**src/rtl/nrf_spi_responder.sv**
```systemverilog
// SPI mode-0 target emulating a subset of the nRF24L01 command set (register file + payload FIFO).
// Optional irq_n output is enabled by defining NRF_RESP_IRQ_EN.
module nrf_spi_responder #(
    parameter int unsigned REG_COUNT   = 8,
    parameter int unsigned FIFO_DEPTH  = 32,
    parameter int unsigned SYNC_STAGES = 2
) (
    input  logic                        clk_10,
    input  logic                        rst,
    input  logic                        sck,
    input  logic                        csn,
    input  logic                        mosi,
    output logic                        miso,
    output logic                        miso_oe,
    output logic                        cmd_strobe,
    output logic [7:0]                  cmd_byte,
    output logic [$clog2(FIFO_DEPTH):0] fifo_count,
    output logic                        fifo_ovf
`ifdef NRF_RESP_IRQ_EN
    ,
    output logic                        irq_n
`endif
);

    localparam int unsigned AW = $clog2(FIFO_DEPTH);
    localparam logic [AW:0] FifoFull = (AW + 1)'(FIFO_DEPTH);

    typedef enum logic [2:0] {
        StIdle, StCmd, StDataR, StDataW, StPayR, StPayW, StIgnore
    } state_e;

    state_e                 state_q, state_d;
    logic [SYNC_STAGES-1:0] sck_sync_q, csn_sync_q, mosi_sync_q;
    logic                   sck_prev_q, csn_prev_q;
    logic [2:0]             bit_cnt_q, bit_cnt_d;
    logic [6:0]             rx_shift_q, rx_shift_d;
    logic [7:0]             tx_shift_q, tx_shift_d;
    logic                   miso_q, miso_d, miso_oe_q, miso_oe_d;
    logic                   cmd_strobe_q, cmd_strobe_d;
    logic [7:0]             cmd_byte_q, cmd_byte_d;
    logic [4:0]             addr_q, addr_d;
    logic                   wr_done_q, wr_done_d;
    logic [AW-1:0]          wr_ptr_q, wr_ptr_d, rd_ptr_q, rd_ptr_d;
    logic [AW:0]            count_q, count_d;
    logic                   ovf_q, ovf_d;
    logic [7:0]             fifo_mem_q [FIFO_DEPTH];
    logic [7:0]             reg_q [REG_COUNT];

    logic       sck_s, csn_s, mosi_s, sck_rise, sck_fall, csn_fall, csn_rise;
    logic       not_empty, want_pop, want_push, push, reg_we;
    logic [7:0] rx_byte, tx_load, rd_data, status;
    logic [4:0] rd_addr;

    assign sck_s    = sck_sync_q[SYNC_STAGES-1];
    assign csn_s    = csn_sync_q[SYNC_STAGES-1];
    assign mosi_s   = mosi_sync_q[SYNC_STAGES-1];
    assign sck_rise = sck_s & ~sck_prev_q;
    assign sck_fall = ~sck_s & sck_prev_q;
    assign csn_fall = ~csn_s & csn_prev_q;
    assign csn_rise = csn_s & ~csn_prev_q;

    // csn chain resets low so a csn already low at reset release never looks like a fall.
    always_ff @(posedge clk_10 or posedge rst) begin
        if (rst) begin
            sck_sync_q  <= '0;
            csn_sync_q  <= '0;
            mosi_sync_q <= '0;
            sck_prev_q  <= 1'b0;
            csn_prev_q  <= 1'b0;
        end else begin
            sck_sync_q  <= {sck_sync_q[SYNC_STAGES-2:0], sck};
            csn_sync_q  <= {csn_sync_q[SYNC_STAGES-2:0], csn};
            mosi_sync_q <= {mosi_sync_q[SYNC_STAGES-2:0], mosi};
            sck_prev_q  <= sck_s;
            csn_prev_q  <= csn_s;
        end
    end

    assign not_empty = (count_q != '0);
    assign status    = {1'b0, not_empty, 2'b00, not_empty ? 3'b000 : 3'b111, count_q == FifoFull};
    assign rx_byte   = {rx_shift_q, mosi_s};
    assign rd_addr   = (state_q == StCmd) ? rx_byte[4:0] : addr_q;

    always_comb begin
        rd_data = 8'h00;
        for (int i = 0; i < REG_COUNT; i++) begin
            if (rd_addr == 5'(i)) rd_data = reg_q[i];
        end
    end

    always_comb begin
        state_d      = state_q;
        bit_cnt_d    = bit_cnt_q;
        rx_shift_d   = rx_shift_q;
        tx_shift_d   = tx_shift_q;
        miso_d       = miso_q;
        miso_oe_d    = miso_oe_q;
        cmd_strobe_d = 1'b0;
        cmd_byte_d   = cmd_byte_q;
        addr_d       = addr_q;
        wr_done_d    = wr_done_q;
        wr_ptr_d     = wr_ptr_q;
        rd_ptr_d     = rd_ptr_q;
        count_d      = count_q;
        ovf_d        = ovf_q;
        tx_load      = 8'h00;
        want_pop     = 1'b0;
        want_push    = 1'b0;
        push         = 1'b0;
        reg_we       = 1'b0;

        if (csn_fall) begin
            state_d    = StCmd;
            bit_cnt_d  = 3'd0;
            miso_d     = status[7];
            tx_shift_d = {status[6:0], 1'b0};
            miso_oe_d  = 1'b1;
        end else if (state_q != StIdle) begin
            if (sck_rise) begin
                rx_shift_d = rx_byte[6:0];
                bit_cnt_d  = bit_cnt_q + 3'd1;
                if (bit_cnt_q == 3'd7) begin
                    case (state_q)
                        StCmd: begin
                            cmd_strobe_d = 1'b1;
                            cmd_byte_d   = rx_byte;
                            addr_d       = rx_byte[4:0];
                            state_d      = StIgnore;
                            if (rx_byte[7:5] == 3'b000) begin
                                state_d = StDataR;
                                tx_load = rd_data;
                            end else if (rx_byte[7:5] == 3'b001) begin
                                state_d   = StDataW;
                                wr_done_d = 1'b0;
                            end else if (rx_byte == 8'h61) begin
                                state_d  = StPayR;
                                want_pop = 1'b1;
                            end else if (rx_byte == 8'hA0) begin
                                state_d = StPayW;
                            end else if (rx_byte == 8'hE1 || rx_byte == 8'hE2) begin
                                count_d  = '0;
                                rd_ptr_d = wr_ptr_q;
                                ovf_d    = 1'b0;
                            end
                        end
                        StDataR: tx_load = rd_data;
                        StDataW: begin
                            reg_we    = ~wr_done_q;
                            wr_done_d = 1'b1;
                        end
                        StPayR:  want_pop = 1'b1;
                        StPayW:  want_push = 1'b1;
                        default: ;
                    endcase
                    tx_shift_d = tx_load;
                end
            end else if (sck_fall) begin
                miso_d     = tx_shift_q[7];
                tx_shift_d = {tx_shift_q[6:0], 1'b0};
            end
            // A boundary coinciding with csn rise has already been committed above.
            if (csn_rise) begin
                state_d   = StIdle;
                miso_d    = 1'b0;
                miso_oe_d = 1'b0;
            end
        end

        if (want_pop && not_empty) begin
            tx_load    = fifo_mem_q[rd_ptr_q];
            tx_shift_d = tx_load;
            rd_ptr_d   = rd_ptr_q + 1'b1;
            count_d    = count_q - 1'b1;
        end
        if (want_push) begin
            if (count_q == FifoFull) begin
                ovf_d = 1'b1;
            end else begin
                push     = 1'b1;
                wr_ptr_d = wr_ptr_q + 1'b1;
                count_d  = count_q + 1'b1;
            end
        end
    end

    always_ff @(posedge clk_10 or posedge rst) begin
        if (rst) begin
            state_q      <= StIdle;
            bit_cnt_q    <= 3'd0;
            rx_shift_q   <= 7'd0;
            tx_shift_q   <= 8'h00;
            miso_q       <= 1'b0;
            miso_oe_q    <= 1'b0;
            cmd_strobe_q <= 1'b0;
            cmd_byte_q   <= 8'h00;
            addr_q       <= 5'd0;
            wr_done_q    <= 1'b0;
            wr_ptr_q     <= '0;
            rd_ptr_q     <= '0;
            count_q      <= '0;
            ovf_q        <= 1'b0;
        end else begin
            state_q      <= state_d;
            bit_cnt_q    <= bit_cnt_d;
            rx_shift_q   <= rx_shift_d;
            tx_shift_q   <= tx_shift_d;
            miso_q       <= miso_d;
            miso_oe_q    <= miso_oe_d;
            cmd_strobe_q <= cmd_strobe_d;
            cmd_byte_q   <= cmd_byte_d;
            addr_q       <= addr_d;
            wr_done_q    <= wr_done_d;
            wr_ptr_q     <= wr_ptr_d;
            rd_ptr_q     <= rd_ptr_d;
            count_q      <= count_d;
            ovf_q        <= ovf_d;
        end
    end

    always_ff @(posedge clk_10 or posedge rst) begin
        if (rst) begin
            for (int i = 0; i < REG_COUNT; i++) begin
                reg_q[i] <= (i == 0) ? 8'h08 : (i == 5) ? 8'h02 : 8'h00;
            end
        end else if (reg_we) begin
            for (int i = 0; i < REG_COUNT; i++) begin
                if (addr_q == 5'(i)) reg_q[i] <= rx_byte;
            end
        end
    end

    always_ff @(posedge clk_10) begin
        if (push) fifo_mem_q[wr_ptr_q] <= rx_byte;
    end

`ifdef NRF_RESP_IRQ_EN
    logic irq_clr_q, irq_clr_d, irq_n_q, irq_n_d;

    always_comb begin
        irq_clr_d = irq_clr_q;
        if (push) begin
            irq_clr_d = 1'b0;
        end else if (reg_we && addr_q == 5'd7 && rx_byte[6]) begin
            irq_clr_d = 1'b1;
        end
        irq_n_d = (count_d == '0) || irq_clr_d;
    end

    always_ff @(posedge clk_10 or posedge rst) begin
        if (rst) begin
            irq_clr_q <= 1'b0;
            irq_n_q   <= 1'b1;
        end else begin
            irq_clr_q <= irq_clr_d;
            irq_n_q   <= irq_n_d;
        end
    end

    assign irq_n = irq_n_q;
`endif

    assign miso       = miso_q;
    assign miso_oe    = miso_oe_q;
    assign cmd_strobe = cmd_strobe_q;
    assign cmd_byte   = cmd_byte_q;
    assign fifo_count = count_q;
    assign fifo_ovf   = ovf_q;

endmodule

```
**config.mk**
```make
export PLATFORM = asap7
export DESIGN_NAME = nrf_spi_responder
export DESIGN_NICKNAME = d
export VERILOG_FILES = /design/src/rtl/nrf_spi_responder.sv
export SDC_FILE = /design/constraint.sdc
export NUM_CORES = 1
export LEC_CHECK = 0
export BUFFER_PORTS_ARGS = -buffer_cell BUFx4_ASAP7_75t_R
export CAP_MARGIN = 20
export CELL_PAD_IN_SITES_DETAIL_PLACEMENT = 2
export CELL_PAD_IN_SITES_GLOBAL_PLACEMENT = 2
export CORE_MARGIN = 2
export CORE_UTILIZATION = 47
export CORNER = TC
export DETAILED_ROUTE_END_ITERATION = 10
export GPL_TIMING_DRIVEN = 0
export PLACE_DENSITY = 0.89
export SYNTH_ARGS = -nofsm -noshare
export SYNTH_HDL_FRONTEND = slang
export SYNTH_SLANG_ARGS = --single-unit
```
**constraint.sdc**
```tcl
# times in ps, capacitances in fF
create_clock -name clk_10 -period 1380 [get_ports clk_10]
set_clock_uncertainty 15 [all_clocks]
set_input_delay 207 -clock clk_10 [delete_from_list [all_inputs] [get_ports clk_10]]
set_output_delay 207 -clock clk_10 [all_outputs]
set_load 2 [all_outputs]
```
**asap7_excerpts/config.mk**
```make
# Some lines of asap7/config.mk
# The design's config.mk overrides what is set with ?=.
export DONT_USE_CELLS          = *x1p*_ASAP7* *xp*_ASAP7*
export DONT_USE_CELLS          += SDF* ICG*
export PLACE_DENSITY ?= 0.60
export MIN_ROUTING_LAYER       ?= M2
export MIN_CLK_ROUTING_LAYER   ?= M4
export MAX_ROUTING_LAYER       ?= M7
```
**asap7_excerpts/tech.lef**
```lef
# Some lines of asap7/lef/asap7_tech_1x_201209.lef
LAYER M2
  TYPE ROUTING ;
  DIRECTION HORIZONTAL ;
  WIDTH 0.018 ;
  PITCH 0.045 0.036 ;
END M2
LAYER M3
  TYPE ROUTING ;
  DIRECTION VERTICAL ;
  PITCH 0.036 ;
  WIDTH 0.018 ;
END M3
LAYER M4
  TYPE ROUTING ;
  DIRECTION HORIZONTAL ;
  PITCH 0.048 ;
  WIDTH 0.024 ;
END M4
LAYER M5
  TYPE ROUTING ;
  DIRECTION VERTICAL ;
  PITCH 0.048 ;
  WIDTH 0.024 ;
END M5
LAYER M6
  TYPE ROUTING ;
  DIRECTION HORIZONTAL ;
  PITCH 0.064 ;
  WIDTH 0.032 ;
END M6
LAYER M7
  TYPE ROUTING ;
  DIRECTION VERTICAL ;
  PITCH 0.064 ;
  WIDTH 0.032 ;
  TYPE ROUTING ;
  DIRECTION VERTICAL ;
END M7
# Some lines of asap7/lef/asap7sc7p5t_28_R_1x_220121a.lef
SITE asap7sc7p5t
  CLASS CORE ;
  SIZE 0.054 BY 0.270 ;
END asap7sc7p5t
```
**asap7_excerpts/setRC.tcl**
```tcl
# Some lines of asap7/setRC.tcl
# kohm/um and fF/um, for estimates until the routed wires are extracted.
set_layer_rc -layer M2 -resistance 4.62311E-02 -capacitance 1.84542E-01
set_layer_rc -layer M3 -resistance 3.63251E-02 -capacitance 1.53955E-01
set_layer_rc -layer M4 -resistance 2.03083E-02 -capacitance 1.89434E-01
set_layer_rc -layer M5 -resistance 1.93005E-02 -capacitance 1.71593E-01
set_layer_rc -layer M6 -resistance 1.18619E-02 -capacitance 1.76146E-01
set_layer_rc -layer M7 -resistance 1.25311E-02 -capacitance 1.47030E-01
set_wire_rc -signal -resistance 3.23151E-02 -capacitance 1.73323E-01
set_wire_rc -clock -resistance 5.13971E-02 -capacitance 1.44549E-01
```
**asap7_excerpts/cells.lib**
```liberty
/* Excerpt of the cell library that the flow read, with its values unchanged. It holds, for a
   selection of cell families, the type with the most total area after synthesis of run 1. Some
   cells of the worst setup path after synthesis of run 1 are included. Some of that path's arcs
   have their delay table, in full. Further tables are examples, with their first few index points
   only. Units and nominal conditions, the same in each file, are given once. Other cells,
   attributes and tables are omitted. */
/* asap7/lib/NLDM/asap7sc7p5t_INVBUF_RVT_TT_nldm_220122.lib.gz */
library (asap7sc7p5t_INVBUF_RVT_TT_nldm_211120) {
  delay_model : table_lookup;
  capacitive_load_unit (1,ff);
  leakage_power_unit : "1pW";
  time_unit : "1ps";
  voltage_unit : "1V";
  nom_temperature : 25;
  nom_voltage : 0.7;
  operating_conditions (PVT_0P7V_25C) {
    process : 1;
    temperature : 25;
    voltage : 0.7;
  }
  lu_table_template (delay_template_7x7_x1) {
    variable_1 : input_net_transition;
    variable_2 : total_output_net_capacitance;
  }
  cell (INVx2_ASAP7_75t_R) {
    area : 0.05832;
    pin (Y) {
      direction : output;
      function : "!A";
      timing () {
        related_pin : "A";
        timing_sense : negative_unate;
        timing_type : combinational;
        cell_rise (delay_template_7x7_x1) {
          index_1 ("5, 10, 20, 40, 80, 160, 320");
          index_2 ("1.44, 2.88, 5.76, 11.52, 23.04, 46.08, 92.16");
          values ( \
            "6.49347, 9.41474, 15.2047, 26.5584, 49.3146, 94.8683, 185.85", \
            "8.27935, 11.1874, 16.9408, 28.3718, 51.0889, 96.5722, 187.521", \
            "11.0707, 14.8192, 20.7805, 32.1129, 54.7735, 100.292, 191.147", \
            "14.8689, 20.0835, 27.8112, 39.6002, 62.1793, 107.58, 198.812", \
            "20.0249, 27.2426, 38.1003, 53.869, 77.4781, 122.866, 213.88", \
            "27.0267, 36.9854, 52.263, 74.0819, 105.708, 153.744, 243.782", \
            "36.7686, 50.5268, 71.2707, 101.886, 145.512, 209.626, 305.512" \
          );
        }
      }
    }
    pin (A) {
      direction : input;
      capacitance : 1.19281;
    }
  }
}
/* asap7/lib/NLDM/asap7sc7p5t_OA_RVT_TT_nldm_211120.lib.gz */
library (asap7sc7p5t_OA_RVT_TT_nldm_211120) {
  cell (OA21x2_ASAP7_75t_R) {
    area : 0.10206;
    leakage_power () {
      value : 177.822;
    }
    pin (Y) {
      direction : output;
      function : "(A1 * B) + (A2 * B)";
    }
    pin (A1) {
      direction : input;
      capacitance : 0.554684;
    }
    pin (A2) {
      direction : input;
      capacitance : 0.584891;
    }
    pin (B) {
      direction : input;
      capacitance : 0.572654;
    }
  }
}
/* asap7/lib/NLDM/asap7sc7p5t_SEQ_RVT_TT_nldm_220123.lib */
library (asap7sc7p5t_SEQ_RVT_TT_nldm_220123) {
  power_lut_template (passive_power_template_7x1) {
    variable_1 : input_transition_time;
  }
  cell (DFFHQNx1_ASAP7_75t_R) {
    area : 0.2916;
    leakage_power () {
      value : 229.737;
    }
    pin (QN) {
      direction : output;
      function : "IQN";
    }
    pin (CLK) {
      direction : input;
      capacitance : 0.474736;
      internal_power () {
        when : "(!D * !QN)";
        fall_power (passive_power_template_7x1) {
          index_1 ("5, 10, 20");
          values ( \
            "0.573837, 0.570405, 0.564506" \
          );
        }
      }
    }
    pin (D) {
      direction : input;
      capacitance : 0.558822;
    }
    ff (IQN,IQNN) {
      clocked_on : "CLK";
      next_state : "!D";
    }
  }
}
/* asap7/lib/NLDM/asap7sc7p5t_SIMPLE_RVT_TT_nldm_211120.lib.gz */
library (asap7sc7p5t_SIMPLE_RVT_TT_nldm_211120) {
  lu_table_template (delay_template_7x7_x1) {
    variable_1 : input_net_transition;
    variable_2 : total_output_net_capacitance;
  }
  power_lut_template (power_template_7x7_x1) {
    variable_1 : input_transition_time;
    variable_2 : total_output_net_capacitance;
  }
  cell (AND3x4_ASAP7_75t_R) {
    area : 0.20412;
    pin (Y) {
      direction : output;
      function : "(A * B * C)";
      timing () {
        related_pin : "C";
        timing_sense : positive_unate;
        timing_type : combinational;
        cell_rise (delay_template_7x7_x1) {
          index_1 ("5, 10, 20, 40, 80, 160, 320");
          index_2 ("2.88, 5.76, 11.52, 23.04, 46.08, 92.16, 184.32");
          values ( \
            "27.9807, 32.2054, 39.2313, 51.5948, 74.9552, 120.961, 212.702", \
            "29.1977, 33.4311, 40.4512, 52.8164, 76.175, 122.193, 213.932", \
            "31.2124, 35.4305, 42.4532, 54.8187, 78.1851, 124.199, 215.941", \
            "34.5504, 38.8005, 45.8211, 58.2186, 81.5913, 127.594, 219.334", \
            "39.4374, 43.837, 51.0378, 63.6578, 87.092, 133.154, 224.854", \
            "46.3679, 50.9219, 58.3003, 71.0348, 94.6331, 140.882, 232.65", \
            "54.2965, 59.2569, 67.0111, 80.1116, 103.843, 149.985, 241.94" \
          );
        }
      }
    }
    pin (A) {
      direction : input;
      capacitance : 0.994911;
    }
    pin (B) {
      direction : input;
      capacitance : 0.952843;
    }
    pin (C) {
      direction : input;
      capacitance : 0.984791;
    }
  }
  cell (NAND2x1_ASAP7_75t_R) {
    area : 0.08748;
    leakage_power () {
      value : 91.2355;
    }
    pin (Y) {
      direction : output;
      function : "(!A) + (!B)";
      internal_power () {
        related_pin : "B";
        rise_power (power_template_7x7_x1) {
          index_1 ("5, 10");
          index_2 ("0.72, 1.44, 2.88");
          values ( \
            "0.193895, 0.201608, 0.207855", \
            "0.186267, 0.19231, 0.1993" \
          );
        }
      }
    }
    pin (A) {
      direction : input;
      capacitance : 0.990183;
    }
    pin (B) {
      direction : input;
      capacitance : 0.990331;
    }
  }
}
```
After elaboration in Yosys (flattened, before gate mapping):

Memories as Yosys holds them, arrays and structs flattened.
Cells that the tools add are included.

* flip-flop bits (word level): 127
* memory bits (writable): 256
* input port bits: 5
* output and inout port bits: 18
* memories: 1

* add/subtract/negate cells: 5
* equal/unequal tests: 35
* muxes and demuxes: 105
* bitwise gates (word level): 11
* reduce and logical (&&, ||, !) cells: 41

Memories
* fifo_mem_q: words 32, bits a word 8, rd ports 1, clocked after Yosys merged registers in 0, write ports 1, RTL line 46 `logic [7:0] fifo_mem_q [FIFO_DEPTH];`

Operators by type and width (number)
* $mux W8: 15
* $mux W6: 13
* $mux W5: 12
* $mux W1: 48
* $eq A5 B3 Y1 const B: 8
* $mux W3: 12
* $eq A8 B8 Y1 const B: 3
* $reduce_and A2 Y1: 11
* $eq A5 B2 Y1 const B: 4
* $reduce_bool A2 Y1: 9
* $reduce_bool A3 Y1: 6
* $pmux W8 S2: 1
* $ne A2 B1 Y1 const B: 6
* $add A5 B1 Y5 const B: 2
* $eq A5 B1 Y1 const B: 2
* $logic_not A5 Y1: 2
* $reduce_and A10 Y1: 1
* $eq A3 B3 Y1 const B: 3
* $reduce_and A3 Y1: 3
* $eq A8 B7 Y1 const B: 1
* $reduce_and A4 Y1: 2
* $not A1 Y1: 7
* $reduce_and A7 Y1: 1
* $add A6 B1 Y6 const B: 1
* 17 further kinds: 24

Longest topological paths before layout:

Gate-level depths: netlist of run 1.

* depth in word-level cells: 18
* depth in mapped cells: 11
* mapped depth without buffers: 7

Worst setup path after synthesis of run 1:

OpenSTA, ideal clock, no wires.

* path kind: register -> register
* start point: register state_q[0]
* end point: memory fifo_mem_q[11][2]
* arrival time: 323.8 ps
* path slack: 1021.2 ps
* stages on the path, launching flop included: 10
* path buffers: 2
* cell sequence: DFFASRHQNx1 -> INVx2 -> AND3x4 -> AND3x4 -> AND2x4 -> AND4x1 -> BUFx3 -> BUFx3 -> AO21x1 -> OA21x2

* cells in the longest elaborated chain, start to end: 9
* elaborated cells on any way between the ends: 10
* classes of those cells: eq/ne: 1; mux: 8; reduce/logical: 1

RTL lines
* from (decl): RTL line 32 `state_e state_q, state_d;`
* from (signal assigned): RTL line 188 `state_q <= StIdle;`
* from (signal assigned): RTL line 203 `state_q <= state_d;`
* $eq A3 B3 Y1: RTL line 123 `case (state_q)`
* $mux W1: RTL line 123
* $mux W1: RTL line 122 `if (bit_cnt_q == 3'd7) begin`
* $mux W1: RTL line 119 `if (sck_rise) begin`
* $mux W1 *: RTL line 118 `end else if (state_q != StIdle) begin`
* $mux W1 *: RTL line 112 `if (csn_fall) begin`
* $mux W1 *: RTL line 175 `if (want_push) begin`
* $mux W1 *: RTL line 233 `if (push) fifo_mem_q[wr_ptr_q] <= rx_byte;`
* $mux W1 (implied by the code) *: RTL line 233
* to (decl): RTL line 46

Every way passes the cells marked *; elsewhere a longest branch is shown, timed or not.

Final worst setup path of run 1:

* start point: register count_q[0], in the netlist fifo_count[0]
* end point: output fifo_count[0]

RTL lines
* from (decl): RTL line 44 `logic [AW:0] count_q, count_d;`
* from (signal assigned): RTL line 215 `count_q <= count_d;`
* to (decl): RTL line 17 `output logic [$clog2(FIFO_DEPTH):0] fifo_count,`

No word-level cell between the ends.

Use of the excerpt's cells after synthesis of run 1:

Cells by type
* DFFHQNx1: number 256, area of all instances 74.650 um^2
* NAND2x1: number 323, area of all instances 28.256 um^2
* OA21x2: number 243, area of all instances 24.801 um^2
* AND3x4: number 3, area of all instances 0.612 um^2
* INVx2: number 5, area of all instances 0.292 um^2
* other types (43): number 1389, area of all instances 162.567 um^2
* all cells: number 2219, area of all instances 291.177 um^2

Cell delays on the worst setup path before layout of run 1:

OpenSTA, ideal clock, no wires.

* path kind: register -> register
* launch clock arrival: 0.0 ps

Arcs
* DFFASRHQNx1: pins CLK to QN, edge in and out rise to fall, slew at the input 0.0 ps, output load 3.89 fF, cell delay 70.2 ps
* INVx2: pins A to Y, edge in and out fall to rise, slew at the input 44.6 ps, output load 7.15 fF, cell delay 31.9 ps
* AND3x4: pins B to Y, edge in and out rise to rise, slew at the input 39.9 ps, output load 2.66 fF, cell delay 35.1 ps
* AND3x4: pins C to Y, edge in and out rise to rise, slew at the input 14.4 ps, output load 6.30 fF, cell delay 35.0 ps
* AND2x4: pins B to Y, edge in and out rise to rise, slew at the input 23.4 ps, output load 3.42 fF, cell delay 24.9 ps
* AND4x1: pins D to Y, edge in and out rise to rise, slew at the input 13.0 ps, output load 0.63 fF, cell delay 30.4 ps
* BUFx3: pins A to Y, edge in and out rise to rise, slew at the input 14.6 ps, output load 6.98 fF, cell delay 26.9 ps
* BUFx3: pins A to Y, edge in and out rise to rise, slew at the input 24.6 ps, output load 5.59 fF, cell delay 27.9 ps
* AO21x1: pins A2 to Y, edge in and out rise to rise, slew at the input 20.8 ps, output load 0.57 fF, cell delay 20.7 ps
* OA21x2: pins B to Y, edge in and out rise to rise, slew at the input 10.2 ps, output load 0.56 fF, cell delay 20.7 ps

* arrival time: 323.8 ps
* data required time: 1345.0 ps
* path slack: 1021.2 ps

==> run_results.csv, run 1 <==
group,metric,value,unit
status,status,"finished clean",
critical_path,cp_data_arrival_time,238,ps
floorplan,dieArea,835,um2
flow_run,drv_cap,0,
sta,setup_viol_count_final,0,
floorplan,initial_core_util,47.8,%
logic_synthesis,ys_seq_elements,383,
logic_synthesis,netlist_area,291,um2
cells_and_area,final_cells,2592,
critical_path,cp_max_fo,10,
cells_and_area,drive_gt1_share,31.1,%
critical_path,end_kind,"output pin",
global_route,grt_max_degree,49,
clock_network,clock_latency,99,ps
sta,fin_crit_sh,33.3,%
placed_design,place_hpwl,6.87,mm
logic_synthesis,synthTopCellsByCount,"323 x NAND2x1, 256 x DFFHQNx1, 243 x OA21x2",
global_route,grt_pass1_vias,20400,
placed_design,placedCellCount,2551,
logic_synthesis,ys_seq_area_share,42.2,%
sta,fmax,2170,MHz
drt,viasPerCell,8.81,
floorplan,core_area,609,um2
floorplan,dieHeight,28.9,um
clock_network,cts_buffer_depth,3,
floorplan,ios,23,
cells_and_area,syn2layout_area_growth,7.89,%
sta,rsz0062_at_grt,"no",
power_and_ir_drop,irDropWorstVdd,0.996,mV
global_route,track_usage,13.2,%
drt,drc,0,
power_and_ir_drop,power_density,2170,mW/mm2
critical_path,cp_slowest_cell,"DFFASRHQNx1",
drt,wl,9.45,mm
power_and_ir_drop,leakage,316,nW
clock_network,numClockSinks,383,
critical_path,r2r_slack,948,ps
logic_synthesis,yosys.area_share.simple,23.1,%
clock_network,cts_tree,"built",
sta,relSlewSlack,58.6,%
logic_synthesis,synthAdderAreaFrac,0,%
logic_synthesis,synthTopCellsByArea,"DFFHQNx1 26%, DFFASRHQNx1 17%, NAND2x1 9.7%",
cells_and_area,antennaDiodeCount,0,
global_route,gr-total-overflow,0,
floorplan,die_w,28.9,um
logic_synthesis,async_flop_share,33.2,%
drt,vias,22800,
drt,drtAntennaViolNets,0,
critical_path,criticalPathCategory,"flip-flop to output pin",
logic_synthesis,synth-compound-area-share,25.5,%
drt,wl_per_cell,3.65,um
critical_path,path_cells,"BUFx4f, INVx1, BUFx4",
logic_synthesis,ys_warn_count,1,
critical_path,max_stage_delay,59,ps
clock_network,cts-root-buf,"BUFx8",
critical_path,critical_path.top_delay_family,"buffers and inverters",
global_route,grt_pass1_wl,13.3,mm
logic_synthesis,synth_most_common_cell,"NAND2x1",
logic_synthesis,syn_area_per_cell,0.131,um2
logic_synthesis,synth_xor_area_share,0.496,%
cells_and_area,final_util,51.6,%
clock_network,ctsHoldBuffers,0,
logic_synthesis,synth_comb_area_leader,"compound AO/OA/AOI/OAI gates",
sta,finalCriticalPeriod,460,ps
logic_synthesis,syn-instance-count,2219,
logic_synthesis,synth_top_cell_by_area,"DFFHQNx1",
logic_synthesis,synthFlopType,"DFFHQNx1",
sta,tightest_slew,132,ps
cells_and_area,nNetsFinal,2399,
placed_design,gp_congestion,0.623,
drt,drtIter0Drc,529,
sta,finalSetupTns,0,ps
sta,hold_viol,0,
hold_path,hold_path_class,"flip-flop to flip-flop",
sta,report.final.slew_viol_count,0,
clock_network,cts_resized,0,
critical_path,path_buf_inv,3,
floorplan,std_cell_rows,91,
clock_network,postCtsSetupBuffers,0,
drt,first_pass_iters,4,
clock_network,htree_levels,1,
placed_design,port_buffers,22,
logic_synthesis,ys_types,48,
critical_path,critPathLaunchType,"flip-flop",
clock_network,clkTransAtPathRegs,17,ps
clock_network,numCtsBuffers,23,
logic_synthesis,synth_top_area_share,25.6,%
critical_path,critPathRequiredTime,1158,ps
-- worst paths after layout --
path | to | cells after the start | start
setup / recovery | fifo_count[0] | 3 | fifo_count[0]$_DFF_PP0_
hold / removal | mosi_sync_q[1]$_DFF_PP0_ | 1 | mosi_sync_q[0]$_DFF_PP0_
setup reg to reg | tx_shift_q[3]$_DFFE_PP0P_ | 8 | mosi_sync_q[1]$_DFF_PP0_
hold reg to reg | mosi_sync_q[1]$_DFF_PP0_ | 1 | mosi_sync_q[0]$_DFF_PP0_
max in group asynchronous | reg_q[17]$_DFFE_PP1P_ | 4 | rst
min in group asynchronous | fifo_count[3]$_DFF_PP0_ | 2 | rst
-- cells in the final DEF, fill, tap and decap left out, types with 115 or more instances in the layout --
master,n
OA211x2,154
BUFx2,118
INVx1,221
OA21x2,243
AND3x1,146
NAND2x1,323
DFFHQNx1,256
AO21x1,115
TIEHIx1,127
DFFASRHQNx1,127
-- per-stage QoR --
step	total power [mW]	hold WS, ps	worst slack, ps	cell area [um2]
after detailed placement	0.435	33.4	956	305
after global placement	0.433	33.0	502	304
after floorplan	0.396	31.6	673	297
final	0.681	32.4	920	314
after CTS	0.678	33.0	915	314
after global routing	0.692	34.1	911	314
-- worst register-to-register path, delay by kind of cell, from the launching register on --
kind / cells / stage delay (ps)
and+or+nand+nor: 4 / 181
DFF: 1 / 80
buffers and inverters: 2 / 76
AOI/OAI and AO/OA: 2 / 59
-- where the power goes --
group	switching (mW)	internal, mW
clock network	0.124	0.128
registers	0.00621	0.294
logic	0.0973	0.0315
-- state kept, by name, indices dropped and copies added, names as in the netlist --
register,cells
addr_q,5
bit_cnt_q,3
cmd_byte,8
cmd_strobe,1
csn_prev_q,1
csn_sync_q,2
fifo_count,6
fifo_mem_q,256
fifo_ovf,1
miso,1
miso_oe,1
mosi_sync_q,2
rd_ptr_q,5
reg_q,64
rx_shift_q,7
sck_prev_q,1
sck_sync_q,2
state_q,3
tx_shift_q,8
wr_done_q,1
wr_ptr_q,5
-- cells by family after synthesis --
kind of cell	count (synthesis)
and+or+nand+nor	739
buffers and inverters	405
other	1
xor gates and xnor gates	9
AOI/OAI and AO/OA	682
DFF	383
-- per-layer routing --
layer  global-route usage, %  routed length (um)
M7                         0                   0
M6                         0                   0
M5                      2.53                 267
M4                      2.68                1060
M3                      29.2                4890
M2                      29.0                3230
-- final cells by class --
| cell class | count | area, um2 |
|---|---|---|
| fill | 4025 | 295 |
| multi-input combinational | 1430 | 143 |
| sequential | 383 | 123 |
| buffer | 177 | 15.1 |
| inverter | 228 | 10.1 |
| clock buffer | 30 | 8.18 |
| tie | 127 | 5.55 |
| tap | 182 | 5.31 |
| timing repair buffer | 24 | 3.00 |
| clock inverter | 11 | 0.919 |
(Power assumes the default switching activity.)
==> run 2, diff against run 1 <==
--- a/config.mk
+++ b/config.mk
@@ -5,16 +5,17 @@
 export SDC_FILE = /design/constraint.sdc
 export NUM_CORES = 1
 export LEC_CHECK = 0
+export ABC_AREA = 1
 export BUFFER_PORTS_ARGS = -buffer_cell BUFx4_ASAP7_75t_R
 export CAP_MARGIN = 20
 export CELL_PAD_IN_SITES_DETAIL_PLACEMENT = 2
 export CELL_PAD_IN_SITES_GLOBAL_PLACEMENT = 2
 export CORE_MARGIN = 2
-export CORE_UTILIZATION = 47
+export CORE_UTILIZATION = 43
 export CORNER = TC
 export DETAILED_ROUTE_END_ITERATION = 10
 export GPL_TIMING_DRIVEN = 0
-export PLACE_DENSITY = 0.89
+export PLACE_DENSITY = 0.83
 export SYNTH_ARGS = -nofsm -noshare
 export SYNTH_HDL_FRONTEND = slang
 export SYNTH_SLANG_ARGS = --single-unit
==> constraint.sdc (replaced) <==
# times in ps, capacitances in fF
create_clock -name clk_10 -period 463 [get_ports clk_10]
set_clock_uncertainty 15 [all_clocks]
set_input_delay 69.45 -clock clk_10 [delete_from_list [all_inputs] [get_ports clk_10]]
set_output_delay 69.45 -clock clk_10 [all_outputs]
set_load 2 [all_outputs]
==> run_results.csv, run 2 <==
group,metric,value,unit
power_and_ir_drop,p_sw_share,32.7,%
floorplan,dieHeight,30.0,um
logic_synthesis,ys_warn_count,1,
logic_synthesis,synthTopCellsByArea,"DFFHQNx1 26%, DFFASRHQNx1 17%, AO21x1 12%",
clock_network,numClockSinks,383,
critical_path,criticalPathCategory,"flip-flop to flip-flop",
cells_and_area,syn2layout_area_growth,8.75,%
drt,wl_per_cell,3.35,um
power_and_ir_drop,switchingPower,667,uW
logic_synthesis,syn_area_per_cell,0.132,um2
cells_and_area,final_util,47.6,%
critical_path,critical_path.top_delay_family,"simple AND/OR/NAND/NOR gates",
placed_design,post_dp_cell_area,306,um2
clock_network,clkTransAtPathRegs,24,ps
drt,vias,21600,
sta,fmax,2290,MHz
cells_and_area,antennaDiodeCount,0,
sta,tightest_slew,128,ps
clock_network,postCtsSetupBuffers,0,
status,status,"finished clean",
drt,drtIter0Drc,400,
logic_synthesis,ys_seq_elements,383,
critical_path,cp_slowest_cell,"DFFASRHQNx1",
logic_synthesis,netlist_area,291,um2
sta,holdWs,7.27,ps
power_and_ir_drop,p_comb_share,19.6,%
cells_and_area,top_regs,"fifo_mem_q x256, reg_q x64",
power_and_ir_drop,intPower,1.38,mW
drt,first_pass_iters,6,
clock_network,numCtsBuffers,23,
sta,setup_viol_count_final,0,
power_and_ir_drop,total_power,2.04,mW
cells_and_area,final_cell_mix,"412 x AO21x1, 256 x DFFHQNx1, 216 x INVx1",
floorplan,initial_core_util,43.8,%
global_route,grt_pass1_vias,20000,
placed_design,port_buffers,22,
floorplan,ios,23,
floorplan,std_cell_rows,95,
logic_synthesis,ys_types,43,
placed_design,place_hpwl,6.54,mm
global_route,track_usage,11.6,%
clock_network,cts_tree,"built",
critical_path,cp_max_fo,10,
flow_run,drv_cap,0,
global_route,grt_pass1_wl,12.8,mm
global_route,gr-total-overflow,0,
sta,finalCriticalPeriod,438,ps
sta,rsz0062_at_grt,"no",
placed_design,gp_congestion,0.609,
cells_and_area,nNetsFinal,2398,
clock_network,clock_latency,99,ps
sta,fin_ws,25.4,ps
critical_path,critPathLaunchType,"flip-flop",
sta,fin_crit_sh,94.5,%
critical_path,max_stage_delay,87,ps
critical_path,cp_data_arrival_time,498,ps
power_and_ir_drop,clock_power_share,36.5,%
critical_path,end_kind,"flip-flop",
sta,finalSetupTns,0,ps
power_and_ir_drop,seq_power_share,43.9,%
placed_design,placedCellCount,2595,
sta,relSlewSlack,60.1,%
global_route,grt_max_degree,55,
logic_synthesis,synthTopCellsByCount,"412 x AO21x1, 256 x DFFHQNx1, 217 x INVx1",
drt,wl,8.86,mm
floorplan,dieArea,900,um2
drt,drc,0,
critical_path,r2r_slack,25,ps
power_and_ir_drop,leakage,300,nW
clock_network,cts_buffer_depth,3,
cells_and_area,largest_reg_flops,256,
drt,viasPerCell,8.15,
drt,drtAntennaViolNets,0,
critical_path,path_buf_inv,2,
floorplan,die_w,30.0,um
sta,hold_viol,0,
cells_and_area,fin_area,316,um2
logic_synthesis,async_flop_share,33.2,%
cells_and_area,regMostFlops,"fifo_mem_q",
logic_synthesis,ys_seq_area_share,42.2,%
cells_and_area,final_common_cell,"AO21x1",
logic_synthesis,synth_top_area_share,25.7,%
logic_synthesis,synthFlopType,"DFFHQNx1",
power_and_ir_drop,power_density,6460,mW/mm2
placed_design,place_ws,31.4,ps
critical_path,critPathRequiredTime,523,ps
power_and_ir_drop,irDropWorstVdd,4.76,mV
logic_synthesis,syn-instance-count,2207,
clock_network,cts-root-buf,"BUFx8",
clock_network,htree_levels,1,
logic_synthesis,synth_most_common_cell,"AO21x1",
critical_path,path_cells,"INVx4, NOR2x2, NAND3x1, NAND2x1, NAND3x2, NOR2x2, BUFx6f, AO21x1, AOI21x1, OAI21x1, AOI21x1",
sta,report.final.slew_viol_count,0,
logic_synthesis,synth_top_cell_by_area,"DFFHQNx1",
cells_and_area,final_cells,2646,
floorplan,core_area,665,um2
hold_path,hold_path_class,"primary input to async pin",
cells_and_area,drive_gt1_share,16.9,%
-- run 2: worst min-delay path, stage by stage --
cell	delay, ps
BUFx2	15
BUFx4	24
BUFx2	21
INVx4	25
-- run 2: cell type report --
class | instances | area, um2
fillers | 4249 | 349
multi-input cells | 1422 | 143
flip-flops and latches | 383 | 123
plain buffers | 170 | 14.9
inverters | 231 | 10.5
clock buffers | 36 | 8.76
well taps | 238 | 6.94
tie cells | 127 | 5.55
repair buffers | 35 | 3.92
clock inverters | 4 | 0.262
-- run 2: path summary, 6_finish.rpt --
kind,start,endpoint,depth (start not counted)
max,state_q[2]$_DFFE_PP0P_,tx_shift_q[2]$_DFFE_PP0P_,11
min,rst,sck_sync_q[0]$_DFF_PP0_,4
max reg2reg,state_q[2]$_DFFE_PP0P_,tx_shift_q[2]$_DFFE_PP0P_,11
min reg2reg,mosi_sync_q[0]$_DFF_PP0_,mosi_sync_q[1]$_DFF_PP0_,1
max in group asynchronous,rst,reg_q[59]$_DFFE_PP1P_,5
min in group clk_10,sck,sck_sync_q[0]$_DFF_PP0_,4
-- run 2: power groups by stage --
stage                     Combinational, mW  Clock [mW]  Sequential, mW
after floorplan                       0.309           0           0.921
after global placement                0.388           0           0.923
after detailed placement              0.395           0           0.924
after CTS                             0.398       0.751           0.898
after global routing                  0.417       0.778           0.895
final                                 0.401       0.745           0.896
-- run 2: routing by layer --
metal | routed length [um] | vias up | part of all wire (%) | global-route usage, %
M1 | - | 7583 | - | -
M2 | 3460 | 12700 | 39 | 27.8
M3 | 4380 | 1211 | 49 | 24.2
M4 | 861 | 102 | 9.7 | 2.33
M5 | 162 | 2 | 1.8 | 1.55
M6 | 1 | 0 | 0.011 | 0
M7 | 0 | - | 0 | 0
-- run 2: cell families after synthesis --
group	after synthesis	share of synthesized area, %
DFF	383	42.2
xor gates and xnor gates	7	0.386
and+or+nand+nor	611	20.3
AOI/OAI and AO/OA	804	28.4
buffers and inverters	401	8.72
other	1	0.0150
-- run 2: timing repair --
action                                 4_1_cts  5_1_grt
endpoints found under the hold margin       25        0
gates resized for setup                      0        0
setup endpoints to repair                    0        0
hold buffers                                11        0
==> run 3, diff against run 2 <==
--- a/config.mk
+++ b/config.mk
@@ -16,6 +16,7 @@
 export DETAILED_ROUTE_END_ITERATION = 10
 export GPL_TIMING_DRIVEN = 0
 export PLACE_DENSITY = 0.83
+export RECOVER_POWER = 25
 export SYNTH_ARGS = -nofsm -noshare
 export SYNTH_HDL_FRONTEND = slang
 export SYNTH_SLANG_ARGS = --single-unit
==> run_results.csv, run 3 (same netlist as run 2, synthesis figures left out) <==
group,metric,value,unit
clock_network,htree_levels,1,
drt,drtAntennaViolNets,0,
clock_network,cts_buffer_depth,3,
global_route,track_usage,11.6,%
critical_path,critPathLaunchType,"flip-flop",
status,status,"finished clean",
floorplan,std_cell_rows,95,
drt,drc,0,
drt,m3_length,4.39,mm
critical_path,critical_path.top_delay_family,"simple AND/OR/NAND/NOR gates",
sta,fmax,2280,MHz
global_route,grt_pass1_vias,20000,
clock_network,clkTransAtPathRegs,24,ps
power_and_ir_drop,leakage,299,nW
critical_path,critPathRequiredTime,526,ps
clock_network,cts-root-buf,"BUFx8",
clock_network,clock_latency,99,ps
cells_and_area,top_regs,"fifo_mem_q x256, reg_q x64",
drt,viasPerCell,8.15,
placed_design,gp_congestion,0.609,
clock_network,numClockSinks,383,
cells_and_area,drive_gt1_share,16.8,%
critical_path,path_buf_inv,2,
clock_network,cts_tree,"built",
cells_and_area,nNetsFinal,2398,
flow_run,drv_cap,0,
cells_and_area,final_common_cell,"AO21x1",
floorplan,ios,23,
cells_and_area,multi_input_area,143,um2
floorplan,dieArea,900,um2
critical_path,cp_max_fo,10,
cells_and_area,final_cell_mix,"412 x AO21x1, 256 x DFFHQNx1, 218 x INVx1",
sta,finalCriticalPeriod,438,ps
hold_path,hold_path_class,"primary input to flip-flop",
drt,wl_per_cell,3.35,um
global_route,grt_max_degree,55,
floorplan,initial_core_util,43.8,%
sta,hold_viol,0,
drt,first_pass_iters,4,
drt,vias,21600,
cells_and_area,syn2layout_area_growth,8.48,%
critical_path,cp_slowest_cell,"DFFASRHQNx1",
sta,finalSetupTns,0,ps
sta,rsz0062_at_grt,"no",
critical_path,path_cells,"INVx4, NOR2x2, NAND3x1, NAND2x1, NAND3x2, NOR2x2, BUFx6f, AO21x1, AOI21x1, OAI21x1, AOI21x1",
drt,m2_length,3.50,mm
floorplan,core_area,665,um2
critical_path,cp_data_arrival_time,501,ps
drt,wl_m4,821,um
critical_path,max_stage_delay,86,ps
drt,wl,8.87,mm
sta,tightest_slew,273,ps
cells_and_area,antennaDiodeCount,0,
placed_design,post_dp_cell_area,306,um2
sta,setup_viol_count_final,0,
cells_and_area,fin_area,316,um2
floorplan,dieHeight,30.0,um
clock_network,cts_resized,0,
critical_path,criticalPathCategory,"flip-flop to flip-flop",
placed_design,port_buffers,22,
floorplan,die_w,30.0,um
cells_and_area,n_fill_cell,4255,
global_route,grt_pass1_wl,12.8,mm
cells_and_area,largest_reg_flops,256,
clock_network,numCtsBuffers,23,
drt,drtIter0Drc,371,
power_and_ir_drop,power_density,6470,mW/mm2
global_route,gr-total-overflow,0,
cells_and_area,regArea,123,um2
sta,report.final.slew_viol_count,0,
placed_design,place_hpwl,6.54,mm
sta,fin_crit_sh,94.6,%
critical_path,end_kind,"flip-flop",
sta,relSlewSlack,14.6,%
power_and_ir_drop,irDropWorstVdd,4.76,mV
sta,holdWs,13.2,ps
cells_and_area,regMostFlops,"fifo_mem_q",
[run 3: cell types whose count changed in the layout (fill, tap and decap cells not counted)]
cell / delta
BUFx24: -2
INVx4: -1
INVx1: +2
BUFx2: +2
INVx2: -1
[run 3: final timing paths]
check | start | end | slack (ps) | cells past startpoint
max | state_q[2]$_DFFE_PP0P_ | tx_shift_q[7]$_DFFE_PP0P_ | 25 | 11
max in group asynchronous | rst | reg_q[59]$_DFFE_PP1P_ | 124 | 5
min reg2reg | mosi_sync_q[0]$_DFF_PP0_ | mosi_sync_q[1]$_DFF_PP0_ | 30 | 1
max reg2reg | state_q[2]$_DFFE_PP0P_ | tx_shift_q[7]$_DFFE_PP0P_ | 25 | 11
min | sck | sck_sync_q[0]$_DFF_PP0_ | 13 | 4
min in group asynchronous | rst | sck_sync_q[0]$_DFF_PP0_ | 47 | 4
[run 3: area by class of cell]
type                       instances  share of cell area [%]
tap                              238                    2.20
tie                              127                    1.76
sequential                       383                    38.9
clock inverter                     4                  0.0832
multi-input combinational       1422                    45.2
buffer                           170                    4.74
clock buffer                      36                    2.78
timing repair buffer              35                    1.01
inverter                         231                    3.29
[run 3: report_power, final]
part	internal [mW]	switching (mW)	total, mW
Clock	0.392	0.356	0.748
Combinational	0.0986	0.300	0.398
Sequential	0.883	0.0129	0.896
[run 3: per-stage QoR]
stage	power (mW)	util (%)	worst slack, ps	instances
floorplan	1.23	-	81.9	2333
global placement	1.31	46.0	22.7	2593
detailed placement	1.32	46.1	31.4	2595
CTS	2.05	47.6	28.1	2646
global route	2.09	47.5	10.5	2646
finish	2.04	47.5	25.1	2646
[run 3: timing repair]
action	4_1_cts	5_1_grt
hold buffers	11	0
endpoints found under the hold margin	25	0
setup buffers	0	0
[run 3: worst register-to-register path, stage by stage, from the launching register on]
cell and delay, ps:
DFFASRHQNx1 86, INVx4 20, NOR2x2 31, NAND3x1 31, NAND2x1 27, NAND3x2 53
NOR2x2 42, BUFx6f 34, AO21x1 28, AOI21x1 18, OAI21x1 20, AOI21x1 16
[run 3: routing by layer]
layer	global-route usage (%)	share of wire, %	vias up
M1	-	-	7582
M2	27.8	39	12700
M3	24.2	50	1137
M4	2.33	9.3	97
M5	1.55	1.8	2
M6	0	0.011	0
M7	0	0	-
